$ cat config.mk
export PLATFORM = asap7
export DESIGN_NAME = bow_tx
export DESIGN_NICKNAME = d
export VERILOG_FILES = /design/src/rtl/bow_pkg.sv /design/src/rtl/bow_tx_buf.sv /design/src/rtl/bow_tx.sv
export SDC_FILE = /design/constraint.sdc
export NUM_CORES = 1
export LEC_CHECK = 0
export BUFFER_PORTS_ARGS = -buffer_cell BUFx2_ASAP7_75t_R
export CORE_AREA = 1.2 1.2 29.1 36.2
export CORNER = BC
export DETAILED_ROUTE_END_ITERATION = 8
export DIE_AREA = 0 0 30.3 37.4
export SLEW_MARGIN = 40
export SYNTH_ARGS = -nofsm -noshare
export SYNTH_HDL_FRONTEND = slang
export SYNTH_SLANG_ARGS = --single-unit
export TNS_END_PERCENT = 20
$ cat constraint.sdc
# times in ps, capacitances in fF
create_clock -name clk_pos -period 420 [get_ports clk_pos]
set_clock_uncertainty 15 [all_clocks]
set_input_delay 21 -clock clk_pos [delete_from_list [all_inputs] [get_ports clk_pos]]
set_output_delay 21 -clock clk_pos [all_outputs]
set_load 2 [all_outputs]
$ cat src/rtl/bow_pkg.sv
// rtl/bow_pkg.sv - shared constants, state encoding and entry layout for the BoW transmitter
package bow_pkg;

    localparam logic [15:0] SYNC_WORD  = 16'h7FFE;
    localparam logic [15:0] TRAIN_WORD = 16'hAAAA;
    localparam int          BURST_LEN  = 32;
    localparam int          TRAIN_LEN  = 8;

    typedef enum logic [2:0] {
        IDLE  = 3'd0,
        FILL  = 3'd1,
        TRAIN = 3'd2,
        SYNC  = 3'd3,
        SEND  = 3'd4
    } state_t;

    typedef struct packed {
        logic [15:0] data;
        logic        fec;
        logic        aux;
    } entry_t;

endpackage

$ cat src/rtl/bow_tx_buf.sv
// rtl/bow_tx_buf.sv - 32x18 burst buffer, one write port and one registered read port
module bow_tx_buf
    import bow_pkg::*;
(
    input  logic   clk_pos,
    input  logic   wr_en,
    input  logic [4:0] wr_addr,
    input  entry_t wr_entry,
    input  logic [4:0] rd_addr,
    output entry_t rd_entry
);

    entry_t mem [BURST_LEN];

    always_ff @(posedge clk_pos) begin
        if (wr_en) begin
            mem[wr_addr] <= wr_entry;
        end
        rd_entry <= mem[rd_addr];
    end

endmodule

$ cat src/rtl/bow_tx.sv
// rtl/bow_tx.sv - BoW burst transmitter: APB fill, training, sync word, 32-word burst
module bow_tx
    import bow_pkg::*;
(
    input  logic        clk_pos,
    input  logic        presetn,
    input  logic        psel,
    input  logic        penable,
    input  logic        pwrite,
    input  logic [15:0] pwdata,
    input  logic        pfec,
    input  logic        paux,
    output logic        pready,
    output logic [15:0] prdata,
    input  logic        tx_ready,
    output logic [15:0] tx_data,
    output logic        tx_fec,
    output logic        tx_aux,
    output logic        tx_valid
);

    state_t     state, next_state;
    logic [5:0] wr_cnt;
    logic [4:0] rd_ptr;
    logic [4:0] rd_addr;
    logic [2:0] train_cnt;
    logic       can_write, wr_en, burst_done, train_done;
    entry_t     wr_entry, rd_entry;

    assign can_write  = ((state == IDLE) || (state == FILL)) && (wr_cnt < 6'(BURST_LEN));
    assign pready     = !pwrite || can_write;
    assign wr_en      = psel && penable && pwrite && can_write;
    assign prdata     = {10'b0, wr_cnt};
    assign burst_done = (state == SEND) && (rd_ptr == 5'(BURST_LEN - 1));
    assign train_done = (train_cnt == 3'(TRAIN_LEN - 1));
    assign wr_entry   = {pwdata, pfec, paux};

    // Read data is registered twice (buffer, then lanes), so the address runs two entries ahead.
    always_comb begin
        rd_addr = 5'd0;
        if (state == SYNC) begin
            rd_addr = 5'd1;
        end else if (state == SEND) begin
            rd_addr = rd_ptr + 5'd2;
        end
    end

    always_comb begin
        next_state = state;
        case (state)
            IDLE:    if (wr_en) next_state = FILL;
            FILL:    if (wr_en && (wr_cnt == 6'(BURST_LEN - 1))) next_state = TRAIN;
            TRAIN:   if (train_done && tx_ready) next_state = SYNC;
            SYNC:    next_state = SEND;
            SEND:    if (burst_done) next_state = IDLE;
            default: next_state = IDLE;
        endcase
    end

    always_ff @(posedge clk_pos or negedge presetn) begin
        if (!presetn) begin
            state <= IDLE;
        end else begin
            state <= next_state;
        end
    end

    always_ff @(posedge clk_pos or negedge presetn) begin
        if (!presetn) begin
            wr_cnt    <= 6'd0;
            rd_ptr    <= 5'd0;
            train_cnt <= 3'd0;
            tx_data   <= 16'd0;
            tx_fec    <= 1'b0;
            tx_aux    <= 1'b0;
            tx_valid  <= 1'b0;
        end else begin
            if (burst_done) begin
                wr_cnt <= 6'd0;
            end else if (wr_en) begin
                wr_cnt <= wr_cnt + 6'd1;
            end

            if (state != TRAIN) begin
                train_cnt <= 3'd0;
            end else if (!train_done) begin
                train_cnt <= train_cnt + 3'd1;
            end

            rd_ptr <= (state == SEND) ? rd_ptr + 5'd1 : 5'd0;

            // Lanes are driven from the upcoming state so they line up with it cycle for cycle.
            case (next_state)
                TRAIN: {tx_data, tx_fec, tx_aux, tx_valid} <= {TRAIN_WORD, 3'b000};
                SYNC:  {tx_data, tx_fec, tx_aux, tx_valid} <= {SYNC_WORD, 3'b001};
                SEND:  {tx_data, tx_fec, tx_aux, tx_valid} <= {rd_entry.data, rd_entry.fec, rd_entry.aux, 1'b1};
                default: {tx_data, tx_fec, tx_aux, tx_valid} <= 19'd0;
            endcase
        end
    end

    bow_tx_buf u_buf (
        .clk_pos  (clk_pos),
        .wr_en    (wr_en),
        .wr_addr  (wr_cnt[4:0]),
        .wr_entry (wr_entry),
        .rd_addr  (rd_addr),
        .rd_entry (rd_entry)
    );

endmodule

# After elaboration in Yosys (flattened, before gate mapping)
# Memories as Yosys holds them, arrays and structs flattened. A register that Yosys moved wholly into a read port is not among the register bits.
# Cells that the tools add are included.
dict set report word_totals {
  ramBits 576
  in_bits 24
  latchBits 0
  rom_bits 0
  wordCells 57
  mem_count 1
  register_bits 36
  out_inout_bits 36
}
dict set report classes {
  n_shift 0
  div_mod_pow 0
  order_cmp 1
  n_addsub 4
  eq_ne 12
  reduce_logical 13
  mux 18
  bitwise_logic 0
  n_mul 0
}
# name depth width rd rd_ports_with_merged_regs wr line
set mem_list {}
lappend mem_list {u_buf.mem 32 18 1 1 1 bow_tx_buf.sv:13} ;# entry_t mem [BURST_LEN];
# cell count
set op_table {}
lappend op_table {{one-hot mux 16 bit (3 select lines)} 1}
lappend op_table {{2-to-1 mux 3 bit} 6}
lappend op_table {{2-to-1 mux 5 bit} 3}
lappend op_table {{one-hot mux 3 bit (5 select lines)} 1}
lappend op_table {{equality test 3 x 2 -> 1 bit (second input constant)} 4}
lappend op_table {{2-to-1 mux 6 bit} 2}
lappend op_table {{equality test 3 bit (second input constant)} 3}
lappend op_table {{logical AND 1 bit} 7}
lappend op_table {{adder 6 x 1 -> 6 bit (second input constant)} 1}
lappend op_table {{equality test 6 x 5 -> 1 bit (second input constant)} 1}
lappend op_table {{< comparator 6 bit (second input constant)} 1}
lappend op_table {{adder 5 x 1 -> 5 bit (second input constant)} 1}
lappend op_table {{adder 5 x 2 -> 5 bit (second input constant)} 1}
lappend op_table {{equality test 5 bit (second input constant)} 1}
lappend op_table {{2-to-1 mux 1 bit} 5}
lappend op_table {{adder 3 x 1 -> 3 bit (second input constant)} 1}
lappend op_table {{equality test 3 x 1 -> 1 bit (second input constant)} 1}
lappend op_table {{zero test 3 bit} 1}
lappend op_table {{!= test 3 x 2 -> 1 bit (second input constant)} 1}
lappend op_table {{logical OR 1 bit} 2}
lappend op_table {{!= test 2 x 1 -> 1 bit (second input constant)} 1}
lappend op_table {{nonzero test 2 bit} 1}
lappend op_table {{OR reduction 2 bit} 1}
lappend op_table {{zero test 1 bit} 1}

# Depth between registers and ports, before layout
# Gate-level depths: netlist of the first run.
dict set report logic_depth {
  ltp_word 10
  mapped_depth 10
  ltp_nobuf 7
}

# Modules after synthesis
# A second synthesis of the first run with hierarchy kept.
dict set report hier_totals {
  cells_unflattened 3211
  hier_area_um2 416.113
}
# mod n_inst area_per_inst_um2 cells_per_inst seq_area_each_um2
set modules_own_cells {}
lappend modules_own_cells {bow_tx_buf 1 390.700 3038 173.210}
lappend modules_own_cells {bow_tx 1 25.413 173 13.647}

# Least setup slack after synthesis of the first run
# OpenSTA, ideal clock, no wires.
dict set report synth_path {
  kind {reg-to-reg}
  from {reg state[2]}
  to {reg u_buf.rd_entry[15] (netlist name)}
  stages_incl_launch_ff 10
  synth_period_minus_slack_ps 260.7
  required_time_ps 394.3
  arrival_ps 234.9
  setup_ps 10.7
  n_path_buf 3
  setup_slack_ps 159.3
  path_cell_list {DFFASRHQNx1 > NOR2x2 > NAND2x2 > AND2x4 > BUFx6f > BUFx3 > BUFx3 > OAI21x1 > AO33x2 > OA33x2}
}
dict set report synth_via {
  elab_chain_len 3
  word_cells_on_any_way 4
  cone_classes {eq/ne (2); mux (2)}
}
# element line
set synth_rtl {}
lappend synth_rtl {{start, declared} bow_tx.sv:22} ;# state_t state, next_state;
lappend synth_rtl {{start signal, assigned} bow_tx.sv:64} ;# state <= next_state;
lappend synth_rtl {{equality test 3 bit} bow_tx.sv:43} ;# end else if (state == SEND) begin
lappend synth_rtl {{2-to-1 mux 5 bit} bow_tx.sv:43}
lappend synth_rtl {{2-to-1 mux 5 bit (*)} bow_tx.sv:41} ;# if (state == SYNC) begin
# Mark *: on every way between the ends. The rest lies on a longest branch, timed or not.
# A chain may end at the register's enable or synchronous reset.

# Worst setup path in the final report of the first run
dict set report layout_path {
  from {reg state[1]}
  to {reg u_buf.rd_entry[5] (netlist name)}
}
dict set report layout_via {
  elab_chain_len 3
  word_cells_on_any_way 4
  cone_classes {eq/ne (2); mux (2)}
}
# element line
set layout_rtl {}
lappend layout_rtl {{equality test 3 bit} bow_tx.sv:43}
lappend layout_rtl {{2-to-1 mux 5 bit} bow_tx.sv:43}
lappend layout_rtl {{2-to-1 mux 5 bit (*)} bow_tx.sv:41}
# Marks and branches as above.

==> results of run 1 <==
## layer usage
metal | track usage (%) | routed length [um] | vias to the layer above | share of wire [%]
M3 | 24.8 | 5700 | 1771 | 50
M7 | 0 | 0 | - | 0
M4 | 2.03 | 997 | 179 | 8.8
M1 | - | - | 11100 | -
M6 | 0 | 3 | 0 | 0.026
M2 | 27.2 | 4390 | 17300 | 39
M5 | 1.96 | 255 | 2 | 2.2
## cells in the final DEF, fill, tap and decap left out, drive strengths merged
cell type	count
AO21	686
DFFHQN	594
NOR2	541
BUF	261
OA21	228
AND3	167
OAI21	159
NAND2	85
INV	78
OA211	53
OR3	49
AO221	47
DFFASRHQN	36
TIEHI	36
AND2	29
AO222	24
AO33	19
AO32	18
OR4	15
AOI21	14
OR5	13
OA33	10
TIELO	10
AOI211	8
AND4	7
OR2	6
OA222	5
XNOR2	4
AOI221	4
NOR3	2
AND5	1
XOR2	1
OAI22	1
## flip-flops by register name, summed over array words and instances (netlist names)
name and count:
rd_ptr 5, state 3, train_cnt 3, tx_aux 1, tx_data 16, tx_fec 1
tx_valid 1, u_buf.mem 576, u_buf.rd_entry 18, wr_cnt 6
## logic make-up after synthesis
family / Yosys count / synth area share, %
AO/OA/AOI/OAI: 1276 / 30.1
AND/OR/NAND/NOR: 915 / 19.0
flip-flops: 630 / 43.2
buffers and inverters: 412 / 7.40
XOR/XNOR: 5 / 0.186
other: 2 / 0.0202
## final cells by class
cell class                      instances  area [um^2]  area share, %
Inverter                               68         3.02          0.675
Tie cell                               46         2.01          0.450
Sequential cell                       630          187           41.8
Multi-Input combinational cell       2196          213           47.7
Clock inverter                         10        0.933          0.209
Timing Repair Buffer                  209         17.9           4.00
Clock buffer                           52         13.8           3.08
Tap cell                              323         9.42           2.11
## cells in the mapped netlist (15+ instances only)
cell type	number
OAI21x1_ASAP7_75t_R	159
OR4x1_ASAP7_75t_R	15
AND3x1_ASAP7_75t_R	165
DFFHQNx1_ASAP7_75t_R	594
AO222x2_ASAP7_75t_R	24
NOR2x1_ASAP7_75t_R	540
BUFx6f_ASAP7_75t_R	21
AND2x4_ASAP7_75t_R	16
NAND2x1_ASAP7_75t_R	81
AO21x1_ASAP7_75t_R	686
DFFASRHQNx1_ASAP7_75t_R	36
BUFx3_ASAP7_75t_R	63
INVx1_ASAP7_75t_R	66
BUFx4f_ASAP7_75t_R	16
BUFx2_ASAP7_75t_R	240
AO33x2_ASAP7_75t_R	19
AO221x1_ASAP7_75t_R	47
OA21x2_ASAP7_75t_R	228
AO32x1_ASAP7_75t_R	18
OA211x2_ASAP7_75t_R	53
OR3x1_ASAP7_75t_R	47
## through the flow
step / cell area [um^2] / hold WS, ps / power [W]
after floorplan: 434 / -10.9 / 0.00533
after global placement: 426 / 18.5 / 0.00550
after detailed placement: 427 / 18.8 / 0.00552
after CTS: 447 / 0.326 / 0.00724
after global routing: 447 / 2.51 / 0.00741
final: 447 / 3.65 / 0.00724
## critical path: cells and delay by family, from the launching register on
kind,cells,cell delay [ps]
AO/OA/AOI/OAI,3,76
flip-flops,1,74
AND/OR/NAND/NOR,4,126
buffers and inverters,1,32
## power by group
| group | internal (W) | switching [W] |
|---|---|---|
| Clock | 0.000928 | 0.000834 |
| Sequential | 0.00326 | 0.000523 |
| Combinational | 0.000981 | 0.000710 |
## final timing paths
kind / from / endpoint / slack, ps / cells after the start
worst max-delay path: state[1] / u_buf.rd_entry[5] / 55 / 8
worst max register to register: state[1] / u_buf.rd_entry[5] / 55 / 8
max in group asynchronous: presetn / wr_cnt[2] / 333 / 6
worst min-delay path: pwdata[14] / u_buf.mem[15][16] / 4 / 3
worst min register to register: u_buf.rd_entry[11] / tx_data[9] / 14 / 1
min in group asynchronous: presetn / train_cnt[1] / 9 / 6
==> flow_summary.json, run 1 <==
{
  "status": "finished clean",
  "firstDrtPassIters": 4,
  "number_of_global_route_vias_before_repair": 26300,
  "final_cells": 3534,
  "power.density_nw_per_um2": 16200,
  "cts.repair_timing.setup_buffer_count": 0,
  "synth.top_cell.area_share_pct": 40.1,
  "critical-path-max-stage-delay_ps": 74,
  "max_cap_violations": 0,
  "proportion_of_synthesized_chip_area_in_sequential_cells_pct": 43.2,
  "holdCritPathClass": "in -> reg",
  "clock_path_buffers": 3,
  "postSynthRegisterBits": 630,
  "post_drt_wl_per_cell_um": 3.21,
  "grt_use_total_pct": 11.6,
  "setup_viol": 0,
  "grt_setup_unrepaired": "false",
  "ctsHtreeMaxLevel": 2,
  "maximum_number_of_pins_on_one_net_before_global_route_repair": 69,
  "timing.final.crit_share_pct": 87.0,
  "fin_nets": 3209,
  "worst_skew_pair.late_latency_ps": 74,
  "timing_max_transition_violations_final": 0,
  "root_buffer": "BUFx8_ASAP7_75t_R",
  "cts_resized": 0,
  "numPlacedInstances": 3389,
  "floorplan.die.width_um": 30.3,
  "final-hold-violation-count": 0,
  "numPortBuffers": 49,
  "detail-route-antenna-nets": 0,
  "num_io_pins": 60,
  "tns_ps": 0,
  "number_of_fill_cells": 4673,
  "synthesized_cell_area_um2": 432,
  "post-place-ws_ps": 64.8,
  "routed_via_density": 8.61,
  "async_reset_ff_share_pct": 5.71,
  "synth.distinct_cells": 43,
  "syn-instance-count": 3240,
  "cp_data_arrival_time_ps": 409,
  "worstSetupPathType": "reg -> reg",
  "yosys_most_used_dff": "DFFHQNx1_ASAP7_75t_R",
  "cts_hold_repair.buffers": 83,
  "dieHeight_um": 37.4,
  "core_area_um2": 969,
  "cts_num_sinks": 630,
  "yosys_warnings": 1,
  "grt_pass1_wl_mm": 16.2,
  "critPathLaunchType": "flip-flop",
  "num_antenna_cells": 0,
  "ys_top_cells_by_area": "DFFHQNx1_ASAP7_75t_R (40%), AO21x1_ASAP7_75t_R (14%), NOR2x1_ASAP7_75t_R (11%)",
  "detail_route.iter0.violations": 760,
  "drc": 0,
  "slowest_stage": "DFFASRHQNx1_ASAP7_75t_R",
  "slew_headroom_pct": 44.8,
  "netlist.top_cell.by_area": "DFFHQNx1_ASAP7_75t_R",
  "cts_inserted_buffers": 34,
  "worst_setup_hold_path_clk_slew_ps": 16,
  "tritoncts": "done",
  "layout_min_cycle_time_ps": 365,
  "num_vias": 30400,
  "floorplan.die_area_um2": 1130,
  "initial_utilization_pct": 44.6,
  "static-leakage-power_nw": 293,
  "wire_length_reported_by_the_detailed_router_mm": 11.4,
  "crit_path_max_fanout": 52,
  "detailedPlacementHpwl_mm": 6.87,
  "fin_util_pct": 46.2,
  "worst_pin_slew_ps": 177,
  "max_freq_ghz": 2.74,
  "ir_drop_v": 0.00606,
  "req_time_crit_path_ps": 464,
  "area.growth.synth_to_final_pct": 3.49,
  "gp_weighted_congestion": 0.574,
  "worstSetupEndpointType": "flip-flop",
  "critical_path.cell_chain": "AND2x4 -> NAND2x2 -> NAND2x2 -> BUFx6f -> OA211x2 -> OR3x1 -> OA211x2 -> AOI211x1",
  "grt_remaining_overflow": 0,
  "placement_rows": 129,
  "worst_setup_slack_final_ps": 54.6,
  "syn-mean-instance-area_um2": 0.133,
  "drive_gt1_share_pct": 20.6
}
(Power assumes the default switching activity.)
==> inputs of run 2 (changes only) <==
CORE_AREA = 1.2 1.2 28.5 35.5   (was 1.2 1.2 29.1 36.2)
DIE_AREA = 0 0 29.7 36.7   (was 0 0 30.3 37.4)
SYNTH_HIERARCHICAL = 1   (was not set)
SYNTH_MINIMUM_KEEP_SIZE = 0   (was not set)
==> run 2 against run 1 <==
Cell area fell by 2.7%. Critical path depth unchanged. Final cell count rose by 0.59%. Utilization is 0.84 points higher. Sequential share of layout area grew 1.1 points. Setup slack improved by 0.14 ps. First-iteration DRC count down 27%. Wire length fell by 16%. Maximum frequency about the same. Sequential power down 42%. Critical path type unchanged. Synthesized cell count decreased by 0.90%.
==> flow_summary.json, run 2 <==
{
  "final_cells": 3555,
  "status": "finished clean",
  "floorplan.die.width_um": 29.7,
  "firstDrtPassIters": 5,
  "syn-mean-instance-area_um2": 0.130,
  "async_reset_ff_share_pct": 5.71,
  "startpoint_of_the_worst_slack_reg_to_reg_timing_path": "state[1]",
  "grt_use_total_pct": 10.1,
  "placement_rows": 126,
  "worst_setup_hold_path_clk_slew_ps": 16,
  "mostFrequentLayoutCell": "NAND2x1_ASAP7_75t_R",
  "number_of_global_route_vias_before_repair": 24500,
  "grt_setup_unrepaired": "false",
  "post-place-ws_ps": 63.5,
  "yosys_most_used_dff": "DFFHQNx1_ASAP7_75t_R",
  "synth.most_common_cell": "NAND2x1_ASAP7_75t_R",
  "minimum_setup_slack_among_reg_to_reg_paths_ps": 55,
  "ctsHtreeMaxLevel": 1,
  "routed_via_density": 7.81,
  "min_path_cells": 5,
  "max_flop_register": "u_buf/mem",
  "initial_utilization_pct": 44.9,
  "postSynthRegisterBits": 630,
  "synth.top_cell.area_share_pct": 41.6,
  "grt_pass1_wl_mm": 14.2,
  "clock_path_buffers": 3,
  "synth_comb_area_leader": "simple AND/OR/NAND/NOR gates",
  "yosys_warnings": 33,
  "root_buffer": "BUFx8_ASAP7_75t_R",
  "synth.distinct_cells": 40,
  "area.growth.synth_to_final_pct": 4.62,
  "holdCritPathClass": "in -> reg",
  "numPortBuffers": 49,
  "numPlacedInstances": 3396,
  "cp_data_arrival_time_ps": 422,
  "dieHeight_um": 36.7,
  "cts_num_sinks": 630,
  "hold_path.startpoint": "pwdata[0]",
  "tns_ps": 0,
  "setup_viol": 0,
  "detail_route.iter0.violations": 553,
  "wire_length_reported_by_the_detailed_router_mm": 9.56,
  "leading_cell_types_by_count_after_synthesis": "NAND2x1_ASAP7_75t_R (595), DFFHQNx1_ASAP7_75t_R (594), AO21x1_ASAP7_75t_R (462), NOR2x1_ASAP7_75t_R (338), OA21x2_ASAP7_75t_R (263)",
  "post_drt_wl_per_cell_um": 2.69,
  "proportion_of_synthesized_chip_area_in_sequential_cells_pct": 44.9,
  "ir_drop_v": 0.00886,
  "num_antenna_cells": 0,
  "detailedPlacementHpwl_mm": 6.09,
  "cts_inserted_buffers": 31,
  "maximum_number_of_pins_on_one_net_before_global_route_repair": 54,
  "worst_skew_pair.late_latency_ps": 81,
  "reg.largest.list": "u_buf/mem x576, u_buf/rd_entry x18, tx_data x16",
  "worst_setup_slack_final_ps": 54.7,
  "worst_pin_slew_ps": 170,
  "layout_min_cycle_time_ps": 365,
  "req_time_crit_path_ps": 477,
  "max_cap_violations": 0,
  "static-leakage-power_nw": 304,
  "timing.final.crit_share_pct": 87.0,
  "max_freq_ghz": 2.74,
  "max_ffs_per_register": 576,
  "final-hold-violation-count": 0,
  "num_io_pins": 60,
  "core_area_um2": 926,
  "ys_top_cells_by_area": "DFFHQNx1_ASAP7_75t_R (42%), NAND2x1_ASAP7_75t_R (13%), AO21x1_ASAP7_75t_R (9.7%)",
  "worst_r2r_endpoint": "u_buf/rd_entry[14]",
  "worstSetupEndpointType": "flip-flop",
  "worst-r2r-cell-count": 8,
  "gp_weighted_congestion": 0.587,
  "slew_headroom_pct": 46.8,
  "num_vias": 27700,
  "drc": 0,
  "timing_max_transition_violations_final": 0,
  "syn-instance-count": 3211,
  "grt_remaining_overflow": 0,
  "netlist.top_cell.by_area": "DFFHQNx1_ASAP7_75t_R",
  "fin_nets": 3240,
  "drive_gt1_share_pct": 23.6,
  "sequential_cell_area_um2": 187,
  "tritoncts": "done",
  "yosys.area_share.simple_pct": 25.2,
  "share_of_the_synthesized_netlist_area_taken_by_xor_and_xnor_gates_pct": 0.231,
  "multi_input_gate_area_in_the_final_layout_um2": 197,
  "synthesized_cell_area_um2": 416,
  "crit_path_max_fanout": 48,
  "power.density_nw_per_um2": 9070,
  "number_of_fill_cells": 4560,
  "mostFrequentLayoutCells": "NAND2x1_ASAP7_75t_R (595), DFFHQNx1_ASAP7_75t_R (594), AO21x1_ASAP7_75t_R (462), NOR2x1_ASAP7_75t_R (338), OA21x2_ASAP7_75t_R (263)",
  "floorplan.die_area_um2": 1090,
  "critPathLaunchType": "flip-flop",
  "worst_hold_path.endpoint": "u_buf/mem[28][2]",
  "synth-compound-area-share_pct": 21.8,
  "post_synth_fa_ha_maj_area_fraction_pct": 0,
  "worstSetupPathType": "reg -> reg",
  "detail-route-antenna-nets": 0,
  "cts_resized": 0
}
[run 2: cell types whose count changed in the layout (fill, tap and decap cells not counted), sizes merged, moves of 45 or more]
cell,previous run,this run
INV,78,198
AO33,19,64
NAND2,85,598
AO21,686,471
OAI21,159,3
AND3,167,109
NOR2,541,342
AO221,47,0
[run 2: power by group]
group	internal [W]	switching, W	leakage, nW	total [W]
Combinational	0.0000178	0.0000509	209	0.0000689
Sequential	0.00219	0	81.1	0.00219
Clock	0.000886	0.000803	13.4	0.00169
[run 2: through the flow]
step / total power (W) / cell area, um^2 / util [%] / hold slack, ps
after global placement: 0.00232 / 414 / 44.7 / 28.5
after CTS: 0.00397 / 435 / 47.0 / 0.496
after floorplan: 0.00231 / 418 / - / -10.9
after global routing: 0.00402 / 435 / 47.0 / 3.76
after detailed placement: 0.00232 / 414 / 44.7 / 29.4
final: 0.00395 / 435 / 47.0 / 6.52
[run 2: worst max-delay path, cell delays in order (launching register included)]
cell	delay (ps)
DFFASRHQNx1_ASAP7_75t_R	53
INVx1_ASAP7_75t_R	20
AND3x1_ASAP7_75t_R	23
AO21x1_ASAP7_75t_R	48
INVx3_ASAP7_75t_R	20
AND2x4_ASAP7_75t_R	33
AO33x2_ASAP7_75t_R	59
OA21x2_ASAP7_75t_R	20
OR4x1_ASAP7_75t_R	23
[run 2: worst max-delay path by stage]
stage	depth (start not counted)	slack, ps	startpoint	endpoint
2_1_floorplan	12	130	state[2]	u_buf/rd_entry[16]
3_3_place_gp	8	64	state[1]	u_buf/rd_entry[14]
3_5_place_dp	8	64	state[1]	u_buf/rd_entry[14]
4_1_cts	8	60	state[1]	u_buf/rd_entry[14]
5_1_grt	8	47	state[1]	u_buf/rd_entry[14]
6_report	8	55	state[1]	u_buf/rd_entry[14]
[run 2: cells by family (layout without fill, tap and decap cells)]
group / Yosys count / in the layout
other: 2 / 46
buffers and inverters: 486 / 470
xor gates and xnor gates: 6 / 6
and+or+nand+nor: 1178 / 1178
DFF: 630 / 630
AOI/OAI and AO/OA: 909 / 909
[run 2: area by class of cell]
| type | instances | area share [%] |
|---|---|---|
| repair buffers | 224 | 4.25 |
| clock buffers | 48 | 2.98 |
| tie cells | 46 | 0.462 |
| flip-flops and latches | 630 | 42.9 |
| well taps | 316 | 2.12 |
| multi-input cells | 2093 | 45.2 |
| inverters | 190 | 1.95 |
| clock inverters | 8 | 0.161 |
[run 2: layer usage]
layer | wire (um) | vias to the layer above | track usage, %
M7 | 0 | - | 0
M6 | 0 | 0 | 0
M5 | 134 | 0 | 1.25
M4 | 722 | 105 | 1.38
M3 | 4810 | 1433 | 21.6
M2 | 3890 | 15600 | 24.6
M1 | - | 10600 | -
[run 2: timing repair]
| item | 4_1_cts | 5_1_grt |
|---|---|---|
| hold buffers | 103 | 0 |
| endpoints found under the hold margin | 626 | 0 |
| setup buffers | 0 | 0 |
| setup endpoints to repair | 0 | 0 |
==> inputs of run 3 (changes only) <==
CORE_AREA = 1.2 1.2 24.3 41.8   (was 1.2 1.2 28.5 35.5)
CTS_CLUSTER_DIAMETER = 25   (was not set)
DIE_AREA = 0 0 25.5 43   (was 0 0 29.7 36.7)
==> run 3 against run 2 <==
Worst hold slack lost 1.3 ps. Power is 2.9% lower. Wire length grew 2.3%. Critical path depth increased by 1. Via count grew 0.35%. Sequential share of layout area shrank 0.072 points. Die area rose by 0.60%. Register-to-register slack lost 7 ps. Non-clock buffer count increased by 25. First-iteration DRC count is 5.1% lower. Setup slack lost 6.7 ps. Critical path type unchanged. Largest power group unchanged. Highest routed layer unchanged.
==> flow_summary.json, run 3 (synthesized netlist as in run 2, its figures left out) <==
{
  "worst_pin_slew_ps": 148,
  "mostFrequentLayoutCells": "NAND2x1_ASAP7_75t_R (595), DFFHQNx1_ASAP7_75t_R (594), AO21x1_ASAP7_75t_R (462), NOR2x1_ASAP7_75t_R (338), OA21x2_ASAP7_75t_R (263)",
  "grt_setup_unrepaired": "false",
  "cts_inserted_buffers": 29,
  "maximum_number_of_pins_on_one_net_before_global_route_repair": 52,
  "status": "finished clean",
  "hold_path.startpoint": "pwdata[9]",
  "detailed_place.area_um2": 416,
  "min_path_cells": 7,
  "cts.repair_timing.setup_buffer_count": 0,
  "firstDrtPassIters": 4,
  "num_io_pins": 60,
  "final-hold-violation-count": 0,
  "setup_viol": 0,
  "clock_path_buffers": 3,
  "routed_via_density": 7.83,
  "worst_skew_pair.late_latency_ps": 81,
  "detail-route-antenna-nets": 0,
  "drc": 0,
  "ctsHtreeMaxLevel": 1,
  "minimum_setup_slack_among_reg_to_reg_paths_ps": 48,
  "post_drt_wl_per_cell_um": 2.75,
  "detail_route.iter0.violations": 525,
  "floorplan.die_area_um2": 1100,
  "worstSetupEndpointType": "flip-flop",
  "timing.final.crit_share_pct": 88.6,
  "floorplan.die.width_um": 25.5,
  "startpoint_of_the_worst_slack_reg_to_reg_timing_path": "state[0]",
  "post-route-cell-area_um2": 436,
  "layout_min_cycle_time_ps": 372,
  "worst_r2r_endpoint": "u_buf/rd_entry[7]",
  "gp_weighted_congestion": 0.560,
  "max_freq_ghz": 2.69,
  "worst_setup_hold_path_clk_slew_ps": 18,
  "max_ffs_per_register": 576,
  "grt_use_total_pct": 10.4,
  "detailedPlacementHpwl_mm": 6.43,
  "mostFrequentLayoutCell": "NAND2x1_ASAP7_75t_R",
  "placement_rows": 149,
  "numPortBuffers": 49,
  "num_vias": 27800,
  "grt_pass1_wl_mm": 14.4,
  "worstSetupPathType": "reg -> reg",
  "wire_length_reported_by_the_detailed_router_mm": 9.77,
  "timing_max_transition_violations_final": 0,
  "grt_remaining_overflow": 0,
  "power.density_nw_per_um2": 8790,
  "crit_path_max_fanout": 21,
  "reg.largest.list": "u_buf/mem x576, u_buf/rd_entry x18, tx_data x16",
  "ir_drop_v": 0.00409,
  "static-leakage-power_nw": 306,
  "req_time_crit_path_ps": 478,
  "max_cap_violations": 0,
  "root_buffer": "BUFx8_ASAP7_75t_R",
  "fin_nets": 3263,
  "dieHeight_um": 43,
  "slew_headroom_pct": 53.7,
  "max_flop_register": "u_buf/mem",
  "cts_num_sinks": 630,
  "holdCritPathClass": "in -> reg",
  "critPathLaunchType": "flip-flop",
  "worst_hold_path.endpoint": "u_buf/mem[21][11]",
  "tns_ps": 0,
  "number_of_global_route_vias_before_repair": 25200,
  "cp_data_arrival_time_ps": 430,
  "core_area_um2": 928,
  "area.growth.synth_to_final_pct": 4.80,
  "initial_utilization_pct": 44.9,
  "worst-r2r-cell-count": 9,
  "num_antenna_cells": 0,
  "tritoncts": "done",
  "drive_gt1_share_pct": 24.1
}
## run 3: cell type report
class,instances,area (um^2)
repair buffers,249,21.0
clock buffers,44,11.6
well taps,298,8.69
clock inverters,8,0.846
fillers,4547,492
tie cells,46,2.01
inverters,190,8.50
multi-input cells,2093,197
flip-flops and latches,630,187
## run 3: routing by layer
layer	vias to the layer above	track usage (%)	wire length (um)	share of wire, %
M5	0	1.39	155	1.6
M2	15800	22.6	3590	37
M1	10600	-	-	-
M4	98	0.886	594	6.1
M3	1293	24.8	5440	56
M7	-	0	0	0
M6	0	0	0	0
## run 3: how the worst max path moves through the flow
stage | from | endpoint | slack, ps | depth (start not counted)
4_1_cts | state[0] | u_buf/rd_entry[7] | 52 | 9
3_3_place_gp | state[0] | u_buf/rd_entry[7] | 59 | 9
3_5_place_dp | state[0] | u_buf/rd_entry[7] | 59 | 9
6_report | state[0] | u_buf/rd_entry[7] | 48 | 9
2_1_floorplan | state[2] | u_buf/rd_entry[16] | 130 | 12
5_1_grt | state[0] | u_buf/rd_entry[7] | 39 | 9
## run 3: worst max-delay path, stage by stage, from the launching register on
cell and delay [ps]:
DFFASRHQNx1_ASAP7_75t_R 57, INVx1_ASAP7_75t_R 16, AND3x1_ASAP7_75t_R 19, AO21x1_ASAP7_75t_R 42, BUFx3_ASAP7_75t_R 32, AND2x2_ASAP7_75t_R 31, BUFx3_ASAP7_75t_R 37, AO33x2_ASAP7_75t_R 43
OR4x1_ASAP7_75t_R 30, AND4x1_ASAP7_75t_R 15
## run 3: metrics by stage
stage / util, % / std cells / total power (W) / setup slack (ps) / hold WS (ps)
floorplan: - / 3255 / 0.00231 / 130 / -10.9
global route: 47.0 / 3558 / 0.00391 / 39.4 / 3.20
global placement: 44.8 / 3397 / 0.00232 / 59.1 / 29.3
CTS: 47.0 / 3558 / 0.00385 / 52.4 / 1.98
detailed placement: 44.8 / 3397 / 0.00232 / 58.7 / 29.4
finish: 47.0 / 3558 / 0.00383 / 48.0 / 5.26
## run 3: where the power goes
group,internal [W],leakage [nW],total [W],switching (W)
logic,0.0000191,213,0.0000713,0.0000520
registers,0.00219,81.1,0.00219,0
clock network,0.000787,11.9,0.00158,0.000788
## run 3: timing repair
action / 4_1_cts / 5_1_grt
hold buffers: 109 / 0
endpoints found under the setup margin: 0 / 0
resized for setup: 0 / 0
endpoints found under the hold margin: 627 / 0
